**config.mk**
```make
export PLATFORM = asap7
export DESIGN_NAME = mem_wb_skid_stage
export DESIGN_NICKNAME = d
export VERILOG_FILES = /design/src/rtl/mem_wb_skid_stage.sv
export SDC_FILE = /design/constraint.sdc
export NUM_CORES = 1
export LEC_CHECK = 0
export BUFFER_PORTS_ARGS = -buffer_cell BUFx2_ASAP7_75t_R
export CAP_MARGIN = 10
export CORE_AREA = 2 2 17.5 17.7
export CORNER = BC
export CTS_CLUSTER_DIAMETER = 30
export DETAILED_ROUTE_END_ITERATION = 6
export DIE_AREA = 0 0 19.5 19.7
export GPL_TIMING_DRIVEN = 0
export PLACE_DENSITY = 0.72
export SETUP_SLACK_MARGIN = 2.0
export SYNTH_ARGS = -nofsm -noshare
export SYNTH_HDL_FRONTEND = slang
export SYNTH_SLANG_ARGS = --single-unit
```
**constraint.sdc**
```tcl
# times in ps, capacitances in fF
create_clock -name clk -period 260 [get_ports clk]
set_clock_uncertainty 10 [all_clocks]
set_input_delay 13 -clock clk [delete_from_list [all_inputs] [get_ports clk]]
set_output_delay 13 -clock clk [all_outputs]
set_load 2 [all_outputs]
```
**src/rtl/mem_wb_skid_stage.sv**
```systemverilog
// MEM/WB pipeline register with ready/valid handshake and a one-entry skid
// buffer, so write-back can back-pressure without a combinational ready path.
//
// state | meaning
// EMPTY | main invalid, skid invalid
// FULL  | main valid (drives outputs), skid invalid
// SKID  | main valid, skid holds the next entry; input not accepted
module mem_wb_skid_stage #(
  parameter int CTRL_W        = 2,
  parameter int DATA_W        = 32,
  parameter int REG_W         = 5,
  parameter int CNT_W         = 8,
  parameter bit CLEAR_PAYLOAD = 1'b1
) (
  input  logic              clk,
  input  logic              startin,
  input  logic              flush,
  input  logic              in_valid,
  output logic              in_ready,
  input  logic [CTRL_W-1:0] in_ctrl,
  input  logic [DATA_W-1:0] in_mem_data,
  input  logic [DATA_W-1:0] in_alu_result,
  input  logic [REG_W-1:0]  in_rd,
  output logic              out_valid,
  input  logic              out_ready,
  output logic [CTRL_W-1:0] out_ctrl,
  output logic [DATA_W-1:0] out_mem_data,
  output logic [DATA_W-1:0] out_alu_result,
  output logic [REG_W-1:0]  out_rd,
  output logic              out_wb_en,
  output logic [CNT_W-1:0]  stall_cnt
);

  localparam int PW = CTRL_W + 2 * DATA_W + REG_W;
  localparam logic [CNT_W-1:0] CNT_MAX = '1;

  typedef enum logic [1:0] {
    EMPTY = 2'd0,
    FULL  = 2'd1,
    SKID  = 2'd2
  } state_t;

  state_t        state, state_nxt;
  logic [PW-1:0] main_q, skid_q, in_pl;
  logic          load_main_in, load_main_skid, load_skid;
  logic          clr_main, clr_skid;

  assign in_pl = {in_ctrl, in_mem_data, in_alu_result, in_rd};

  always_comb begin
    state_nxt      = state;
    load_main_in   = 1'b0;
    load_main_skid = 1'b0;
    load_skid      = 1'b0;
    clr_main       = 1'b0;
    clr_skid       = 1'b0;
    if (flush) begin
      state_nxt = EMPTY;
      clr_main  = 1'b1;
      clr_skid  = 1'b1;
    end else begin
      case (state)
        EMPTY: begin
          if (in_valid) begin
            state_nxt    = FULL;
            load_main_in = 1'b1;
          end
        end
        FULL: begin
          if (in_valid && out_ready) begin
            load_main_in = 1'b1;
          end else if (in_valid) begin
            state_nxt = SKID;
            load_skid = 1'b1;
          end else if (out_ready) begin
            state_nxt = EMPTY;
            clr_main  = 1'b1;
          end
        end
        SKID: begin
          if (out_ready) begin
            state_nxt      = FULL;
            load_main_skid = 1'b1;
            clr_skid       = 1'b1;
          end
        end
        default: state_nxt = EMPTY;
      endcase
    end
  end

  always_ff @(posedge clk) begin
    if (startin) begin
      state  <= EMPTY;
      main_q <= '0;
      skid_q <= '0;
    end else begin
      state <= state_nxt;
      if (load_main_in)
        main_q <= in_pl;
      else if (load_main_skid)
        main_q <= skid_q;
      else if (clr_main && CLEAR_PAYLOAD)
        main_q <= '0;
      if (load_skid)
        skid_q <= in_pl;
      else if (clr_skid && CLEAR_PAYLOAD)
        skid_q <= '0;
    end
  end

  // Counts cycles WB refuses a valid entry; flush leaves it alone.
  always_ff @(posedge clk) begin
    if (startin)
      stall_cnt <= '0;
    else if (out_valid && !out_ready && (stall_cnt != CNT_MAX))
      stall_cnt <= stall_cnt + 1'b1;
  end

  assign in_ready  = (state != SKID);
  assign out_valid = (state != EMPTY);
  assign {out_ctrl, out_mem_data, out_alu_result, out_rd} = main_q;
  assign out_wb_en = out_valid & out_ctrl[CTRL_W-1];

endmodule

```
## Word level (Yosys, flattened, before mapping)

Index checks and enable logic that the tools add are counted.

| cells by class | value |
|---|---|
| $add $sub $neg | 1 |
| eq/ne operators | 8 |
| muxes and demuxes | 26 |
| bitwise logic cells | 1 |
| reductions and logical operators | 10 |

Operator list:

| operator | number |
|---|---|
| $mux 71 | 5 |
| $mux 1 | 14 |
| $mux 2 | 5 |
| $add 8x1->8 const B | 1 |
| $ne 2x2->1 const B | 4 |
| $ne 8x8->1 const B | 1 |
| $pmux 2 s3 | 1 |
| $reduce_and 4->1 | 1 |
| $reduce_bool 2->1 | 2 |
| $logic_and 1x1->1 | 3 |
| $ne 3x3->1 const B | 1 |
| $reduce_bool 3->1 | 1 |
| $eq 2x1->1 const B | 1 |
| $eq 2x2->1 const B | 1 |
| $logic_not 2->1 | 1 |
| $pmux 1 s2 | 1 |
| $reduce_or 2->1 | 1 |
| $and 1x1->1 | 1 |
| $logic_not 1->1 | 1 |

| storage, ports and cells | value |
|---|---|
| register bits after elaboration | 152 |
| bits of input ports | 76 |
| output and inout port bits | 82 |
| word-level logic and storage cells | 50 |

## Depth between registers and ports, before layout

Gate-level depths: netlist (run 1).

| depth | value |
|---|---|
| depth in word-level cells | 8 |
| gate-level depth with buffers | 7 |
| gate-level depth less buffers | 4 |

## Worst setup path before layout (run 1)

No wires, ideal clock.

| timing | value |
|---|---|
| path type | register to register |
| from | register state[0] |
| to | register main_q[26] |
| library setup time | 15.2 ps |
| data arrival time | 168.6 ps |
| required time | 234.8 ps |
| slack | 66.1 ps |
| cell stages (with the launch flop) | 8 |
| path buffers | 3 |
| clock period less this slack | 193.9 ps |
| cells stage by stage | DFFHQNx1 -> BUFx3 -> INVx1 -> AO21x1 -> BUFx2 -> BUFx2 -> AO211x2 -> OA211x2 |

| between the ends | value |
|---|---|
| word-level cells in the longest chain between the ends | 5 |
| elaborated cells on any way between the ends | 12 |
| classes of those cells | eq/ne (2); mux (8); reduce/logical (2) |

RTL lines:

| what | RTL line | source |
|---|---|---|
| start, declared | 43 | `state_t state, state_nxt;` |
| start signal, assigned | 98 | `state <= state_nxt;` |
| $eq 2x2->1 | 62 | `case (state)` |
| $mux 1 | 62 |  |
| $mux 1 | 57 | `if (flush) begin` |
| $mux 71 | 101 | `else if (load_main_skid)` |
| $mux 71 | 99 | `if (load_main_in)` |
| end signal, assigned | 100 | `main_q <= in_pl;` |
| end signal, assigned | 102 | `main_q <= skid_q;` |
| end, declared | 44 | `logic [PW-1:0] main_q, skid_q, in_pl;` |

Parallel ways exist; a longest one is shown, timed or not.
A chain may end at the register's enable or synchronous reset.

## Worst setup path after layout (run 1)

| timing | value |
|---|---|
| from | register state[1] |
| to | register main_q[30] |

Same word-level chain as after synthesis.

==> results of run 1 <==
==> cell usage after synthesis, types with 3 or more instances <==
master    count
INVx1       155
DFFHQNx1    152
BUFx2        85
OA211x2      76
AOI21x1      75
NAND2x1      75
OR3x1        74
AO211x2      71
AO32x1       71
BUFx3         9
AND2x2        8
AO21x1        6
OAI21x1       4
AND3x1        3
NOR2x1        3
OR2x2         3
==> power groups by stage <==
stage	Clock, uW	Sequential (uW)	Combinational [uW]
2_1_floorplan	0	959	224
3_3_place_gp	0	960	319
3_5_place_dp	0	960	320
4_1_cts	945	933	365
5_1_grt	970	933	402
6_report	942	933	386
==> cell families after synthesis <==
logic type	count (synthesis)	synth area share
AO/OA/AOI/OAI	305	0.374
buffers and inverters	250	0.118
AND/OR/NAND/NOR	170	0.127
flip-flops	152	0.378
XOR/XNOR	2	0.00274
==> worst paths after layout <==
check              startpoint            to  slack, ps  cells after the start
max                  state[1]    main_q[30]         32                      7
min          in_alu_result[2]     main_q[7]          2                      5
max reg2reg          state[1]    main_q[30]         32                      7
min reg2reg      stall_cnt[7]  stall_cnt[7]         33                      1
==> per-stage QoR <==
step           power [uW]  hold slack (ps)  setup slack [ps]
5_1_grt              2310            0.109              24.2
4_1_cts              2240            -42.0              34.5
3_5_place_dp         1280             22.8              31.2
3_3_place_gp         1280             22.4              32.9
2_1_floorplan        1180             8.16              66.1
6_report             2260             1.58              32.3
==> worst register-to-register path, delay by kind of cell (launching register included) <==
kind / cells / stage delay (ps)
buffers and inverters: 4 / 90
AOI/OAI and AO/OA: 3 / 85
DFF: 1 / 36
==> registers in the layout, summed over array words and instances (netlist names) <==
signal     flops
main_q        71
skid_q        71
stall_cnt      8
state          2
==> cell type report <==
class | count | area [um2]
buffer | 94 | 6.98
clock buffer | 25 | 5.16
clock inverter | 6 | 0.758
fill | 1170 | 76.6
inverter | 156 | 6.84
multi-input combinational | 477 | 59.1
sequential | 152 | 44.3
tap | 114 | 3.32
timing repair buffer | 475 | 34.6
==> routing by layer <==
metal  vias up  share of wire  global-route usage
M1        4066              -                   -
M7           -              0                   0
M3         673           0.48               0.187
M6           0              0                   0
M4         108           0.10              0.0335
M5           0          0.040              0.0265
M2        5464           0.38               0.215
==> layout by cell type, fill, tap and decap left out, types with 4 or more instances in the layout <==
| cell type | n |
|---|---|
| INVx1 | 155 |
| AO32x1 | 71 |
| OAI21x1 | 4 |
| OR3x1 | 74 |
| BUFx12 | 5 |
| BUFx3 | 9 |
| AND2x2 | 8 |
| NAND2x1 | 75 |
| BUFx2 | 561 |
| DFFHQNx1 | 152 |
| BUFx10 | 16 |
| AOI21x1 | 75 |
| AO211x2 | 71 |
| AO21x1 | 6 |
| OA211x2 | 76 |
==> out/metrics.cfg, run 1 <==
[layout]
area_delta_synth_final_pct = 37.4
drive_above_1_share = 0.550
utilization = 0.678
fin_nets = 1449
layout.cells.non_filler = 1499
final_area_um2 = 161
antenna_cells = 0

[floorplan]
core_um2 = 238
std_cell_rows = 57
die_y_um = 19.7
io_pins = 158
dieArea_um2 = 384
start_util = 0.493
die_w_um = 19.5

[placement]
dpl_cell_area_um2 = 132
place.gp.congestion = 0.562
dp_hpwl_um = 2080
place_inst = 1149
portBuffers = 156

[clocking]
htree_levels = 4
path_clk_slew_ps = 14
cts_setup_buffers = 0
cts_root_buf = BUFx4
numCtsBuffers = 17
clockBufferDepth = 2
cts.sinks = 152
hold_buffers = 240
cts_tree = built
cts_resized = 0
clock_latency_ps = 62

[logic_synthesis]
yosysUniqueCellTypes = 22
ys_seq_area_frac = 0.378
ys_ff_latch = 152
ys.flop_type = DFFHQNx1
netlist_instances = 879
ys_warn_count = 1
synthesis.nets = 955
syn_area_um2 = 117
yosys.area.top_type = DFFHQNx1
syn_area_per_cell_um2 = 0.133
synthTopCellsByArea = DFFHQNx1 38%, AO211x2 14%, OA211x2 7.6%
synth_async_sr_flop_share = 0
yosysTopAreaCellShare = 0.378

[power]
internal_power_uw = 1690
p_sw_frac = 0.252
vdd_ir_drop_max_mv = 6.30
p_switching_uw = 569
power_frac_seq = 0.413
power_density_nw_per_um2 = 14000
combPwrFrac = 0.171
p_leak_uw = 0.100
clock_power_share = 0.417

[worst_setup_path]
required_ps = 303
cpMostUsedCell = BUFx3
path_delay_family = buffers and inverters
crit_fanout = 10
path_class = reg2reg
cp_cell_sequence = BUFx2 > INVx2 > AO31x2 > BUFx3 > AOI21x1 > BUFx3 > OA211x2
end_kind = flip-flop
critPathLaunchType = flip-flop
critPathBufInv = 4
worstPathArrival_ps = 271
slowest_delay_ps = 36
cpMaxStageDelayCell = DFFHQNx1

[timing]
setup_tns_ps = 0
hold_viol = 0
slew_viol_final = 0
finalCritPeriodShare = 0.876
worstMarginPinSlew_ps = 60.3
period_minus_slack_ps = 228
max_freq_mhz = 4390
rsz0062_at_grt = false
slew_headroom = 0.812
setup_viol = 0

[route]
ant_nets = 0
m4_length_um = 323
drt_first_pass_iters = 4
drcViolationCount = 0
m2Wirelength_um = 1210
wl_um = 3160
vias = 10311
drt_iter0_drc = 223
wire_per_inst_um = 2.11
wl_m3_um = 1500
via_per_inst = 6.88

[worst_hold_path]
hold_path_class = in2reg

[global_routing]
grt_overflow_total = 0
grt_usage = 0.0949
first_global_vias = 9351
grt_max_degree = 17
grt_pass1_wl_um = 4810

[status]
status = finished, final reports clean

[flow_run]
cap_violations = 0

No activity file was read; power rests on OpenSTA's default activity.
==> run 2, diff against run 1 <==
- CORE_AREA: 2 2 17.5 17.7 -> 2 2 16.5 16.7
- DIE_AREA: 0 0 19.5 19.7 -> 0 0 18.5 18.7
- PLACE_DENSITY: 0.72 -> 0.8
==> out/metrics.cfg, run 2 (synthesis results as in run 1) <==
[worst_setup_path]
crit_fanout = 10
path_class = reg2reg
cpMostUsedCell = BUFx2
slowest_delay_ps = 35
path_delay_family = buffers and inverters
critPathLaunchType = flip-flop
worstPathArrival_ps = 272
required_ps = 305
r2r-end = skid_q[14]
critPathBufInv = 5
cpMaxStageDelayCell = DFFHQNx1
cp_cell_sequence = BUFx2 > AND2x2 > AND3x1 > BUFx2 > BUFx2 > NAND2x1 > BUFx2 > AOI21x1 > BUFx2
rr_worst_depth = 9
reg2reg_from = state[1]
end_kind = flip-flop
r2r_slack_ps = 33

[timing]
max_freq_mhz = 4410
finalCritPeriodShare = 0.873
setup_viol = 0
slew_viol_final = 0
slew_headroom = 0.811
rsz0062_at_grt = false
setup_tns_ps = 0
whs_ps = -0.240
period_minus_slack_ps = 227
worstMarginPinSlew_ps = 60.6
worst_slack_ps = 33.1
hold_viol = 1

[placement]
portBuffers = 156
pre_cts_ws_ps = 35.4
dpl_cell_area_um2 = 132
dp_hpwl_um = 2040
place.gp.congestion = 0.582

[power]
vdd_ir_drop_max_mv = 6.53
power_density_nw_per_um2 = 14100
p_leak_uw = 0.100
fin_total_pwr_uw = 2270

[route]
drt_iter0_drc = 250
drt_first_pass_iters = 4
ant_nets = 0
vias = 10449
drcViolationCount = 0
wire_per_inst_um = 2.17
wl_um = 3250
via_per_inst = 6.97

[flow_run]
cap_violations = 0

[clocking]
cts_resized = 0
cts_root_buf = BUFx4
cts_tree = built
numCtsBuffers = 17
htree_levels = 4
cts.sinks = 152
clock_latency_ps = 63
clockBufferDepth = 2
path_clk_slew_ps = 15
cts_setup_buffers = 0

[global_routing]
m2_usage = 0.232
first_global_vias = 9444
grt_max_degree = 17
busiest_layer = M2
grt_use_m3 = 0.221
grt_usage = 0.107
m4_usage = 0.0381
grt_overflow_total = 0
grt_pass1_wl_um = 4830

[layout]
fin_nets = 1456
mostFrequentLayoutCells = 570 x BUFx2, 155 x INVx1, 152 x DFFHQNx1
final_common_cell = BUFx2
area_delta_synth_final_pct = 37.5
largestRegisters = main_q (71), skid_q (71), stall_cnt (8)
antenna_cells = 0
utilization = 0.781
drive_above_1_share = 0.553
final_area_um2 = 161

[worst_hold_path]
hold_path_class = in2reg
holdPathEnd = main_q[63]
hold_start = in_mem_data[26]
hold_path_depth = 5

[floorplan]
io_pins = 158
std_cell_rows = 53
start_util = 0.568
dieArea_um2 = 346
die_y_um = 18.7
core_um2 = 206
die_w_um = 18.5

[status]
violations = negative hold slack
status = finished with violations

run 2: worst register-to-register path, stage by stage (launching register included):
cell      delay, ps
DFFHQNx1         35
BUFx2            20
AND2x2           21
AND3x1           19
BUFx2            25
BUFx2            37
NAND2x1          12
BUFx2            16
AOI21x1           9
BUFx2            16
run 2: worst max-delay path by stage:
stage	startpoint	end	slack (ps)	cells after the start
floorplan	state[0]	main_q[26]	66	7
global placement	state[1]	main_q[31]	36	7
detailed placement	state[1]	main_q[35]	35	7
CTS	state[1]	out_wb_en	36	5
global route	state[1]	main_q[21]	27	7
finish	state[1]	skid_q[14]	33	9
run 2: routing by layer:
| metal | up-vias | part of all wire | wire length (um) |
|---|---|---|---|
| M1 | 4081 | - | - |
| M2 | 5468 | 0.34 | 1100 |
| M3 | 787 | 0.51 | 1640 |
| M4 | 113 | 0.12 | 387 |
| M5 | 0 | 0.036 | 118 |
| M6 | 0 | 0 | 0 |
| M7 | - | 0 | 0 |
run 2: area by class of cell:
type	count	area, um2
Clock inverter	7	0.598
Clock buffer	25	5.16
Fill cell	899	45.1
Sequential cell	152	44.3
Multi-Input combinational cell	477	59.1
Timing Repair Buffer	482	35.1
Inverter	156	6.84
Tap cell	106	3.09
Buffer	94	6.98
run 2: through the flow:
stage | hold WS (ps) | instances
floorplan | 8.16 | 879
global placement | 22.5 | 1141
detailed placement | 22.9 | 1141
CTS | -42.4 | 1409
global route | -0.0236 | 1499
finish | -0.240 | 1499
run 2: power by group:
part           leakage, uW  internal, uW  switching, uW
logic               0.0702           199            192
registers           0.0249           923           10.1
clock network      0.00538           573            372
run 2: repair_timing:
item | in CTS | in global routing
endpoints found under the setup margin | 0 | 0
hold endpoints to repair | 148 | 58
hold buffers | 236 | 90
==> run 3, diff against run 2 <==
- RECOVER_POWER: unset -> 25
==> out/metrics.cfg, run 3 (synthesis results as in run 1) <==
[timing]
period_minus_slack_ps = 227
setup_viol = 0
rsz0062_at_grt = false
max_freq_mhz = 4410
slew_viol_final = 0
slew_headroom = 0.811
worstMarginPinSlew_ps = 60.6
finalCritPeriodShare = 0.873
hold_viol = 1
whs_ps = -0.240
setup_tns_ps = 0

[worst_setup_path]
r2r-end = skid_q[14]
path_class = reg2reg
critPathLaunchType = flip-flop
r2r_slack_ps = 33
required_ps = 305
rr_worst_depth = 9
reg2reg_from = state[0]
worstPathArrival_ps = 272
end_kind = flip-flop
crit_fanout = 10

[global_routing]
grt_overflow_total = 0
first_global_vias = 9444
grt_max_degree = 17
grt_pass1_wl_um = 4830
grt_usage = 0.107

[route]
ant_nets = 0
drcViolationCount = 0
vias = 10452
wl_um = 3250
drt_iter0_drc = 250
drt_first_pass_iters = 4
via_per_inst = 6.97
wire_per_inst_um = 2.17

[layout]
final_common_cell = BUFx2
antenna_cells = 0
multi_input_area_um2 = 59.1
num-fill-cells = 900
mostFrequentLayoutCells = 571 x BUFx2, 155 x INVx1, 152 x DFFHQNx1
area_delta_synth_final_pct = 37.5
fin_nets = 1456
seqCellArea_um2 = 44.3
drive_above_1_share = 0.553
largestRegisters = main_q (71), skid_q (71), stall_cnt (8)

[power]
vdd_ir_drop_max_mv = 6.53
fin_total_pwr_uw = 2270
p_leak_uw = 0.100
power_density_nw_per_um2 = 14100

[clocking]
path_clk_slew_ps = 15
cts_resized = 0
cts_root_buf = BUFx4
clockBufferDepth = 2
cts_setup_buffers = 0
numCtsBuffers = 17
cts_tree = built
clock_latency_ps = 63
cts.sinks = 152
hold_buffers = 236
htree_levels = 4

[floorplan]
std_cell_rows = 53
core_um2 = 206
start_util = 0.568
die_w_um = 18.5
die_y_um = 18.7
dieArea_um2 = 346
io_pins = 158

[placement]
place.gp.congestion = 0.582
dp_hpwl_um = 2040
portBuffers = 156

[worst_hold_path]
hold_path_class = in2reg
holdPathEnd = main_q[63]
hold_path_depth = 5
hold_start = in_mem_data[26]

[flow_run]
cap_violations = 0

[status]
status = finished with violations
violations = negative hold slack

[run 3: changes by cell type in the layout (fill, tap and decap cells not counted)]
cell,previous run,this run
BUFx2,570,571
BUFx3,9,8
[run 3: metal layers]
| metal | up-vias | routed length [um] | GRT usage |
|---|---|---|---|
| M3 | 789 | 1640 | 0.221 |
| M5 | 0 | 118 | 0.0288 |
| M7 | - | 0 | 0 |
| M1 | 4081 | - | - |
| M4 | 113 | 387 | 0.0381 |
| M2 | 5469 | 1100 | 0.232 |
| M6 | 0 | 0 | 0 |
[run 3: layout make-up]
class	instances	share of cell area
Clock inverter	7	0.00371
Clock buffer	25	0.0320
Buffer	94	0.0432
Inverter	156	0.0424
Multi-Input combinational cell	477	0.366
Sequential cell	152	0.275
Tap cell	106	0.0192
Timing Repair Buffer	482	0.218
[run 3: how the worst max path moves through the flow]
| stage | startpoint | to | slack (ps) | cells after the start |
|---|---|---|---|---|
| 6_report | state[0] | skid_q[14] | 33 | 9 |
| 5_1_grt | state[0] | main_q[21] | 26 | 6 |
| 4_1_cts | state[1] | out_wb_en | 36 | 5 |
| 3_5_place_dp | state[1] | main_q[35] | 35 | 7 |
| 3_3_place_gp | state[1] | main_q[31] | 36 | 7 |
| 2_1_floorplan | state[0] | main_q[26] | 66 | 7 |
[run 3: critical path: stages, from the launching register on]
cell	delay [ps]
DFFHQNx1	37
BUFx2	26
NOR2x1	13
AND3x1	18
BUFx2	25
BUFx2	35
NAND2x1	10
BUFx2	16
AOI21x1	9
BUFx2	16
[run 3: metrics by stage]
| step | std cells | utilization | cell area [um2] | worst slack [ps] |
|---|---|---|---|---|
| 2_1_floorplan | 879 | - | 117 | 66.1 |
| 3_3_place_gp | 1141 | 0.638 | 132 | 36.0 |
| 3_5_place_dp | 1141 | 0.638 | 132 | 35.4 |
| 4_1_cts | 1409 | 0.749 | 155 | 35.6 |
| 5_1_grt | 1499 | 0.781 | 161 | 26.0 |
| 6_report | 1499 | 0.781 | 161 | 33.0 |
[run 3: power breakdown]
group	internal (uW)	switching [uW]	total, uW
logic	199	192	391
registers	923	10.0	933
clock network	573	372	944
total	1690	573	2270
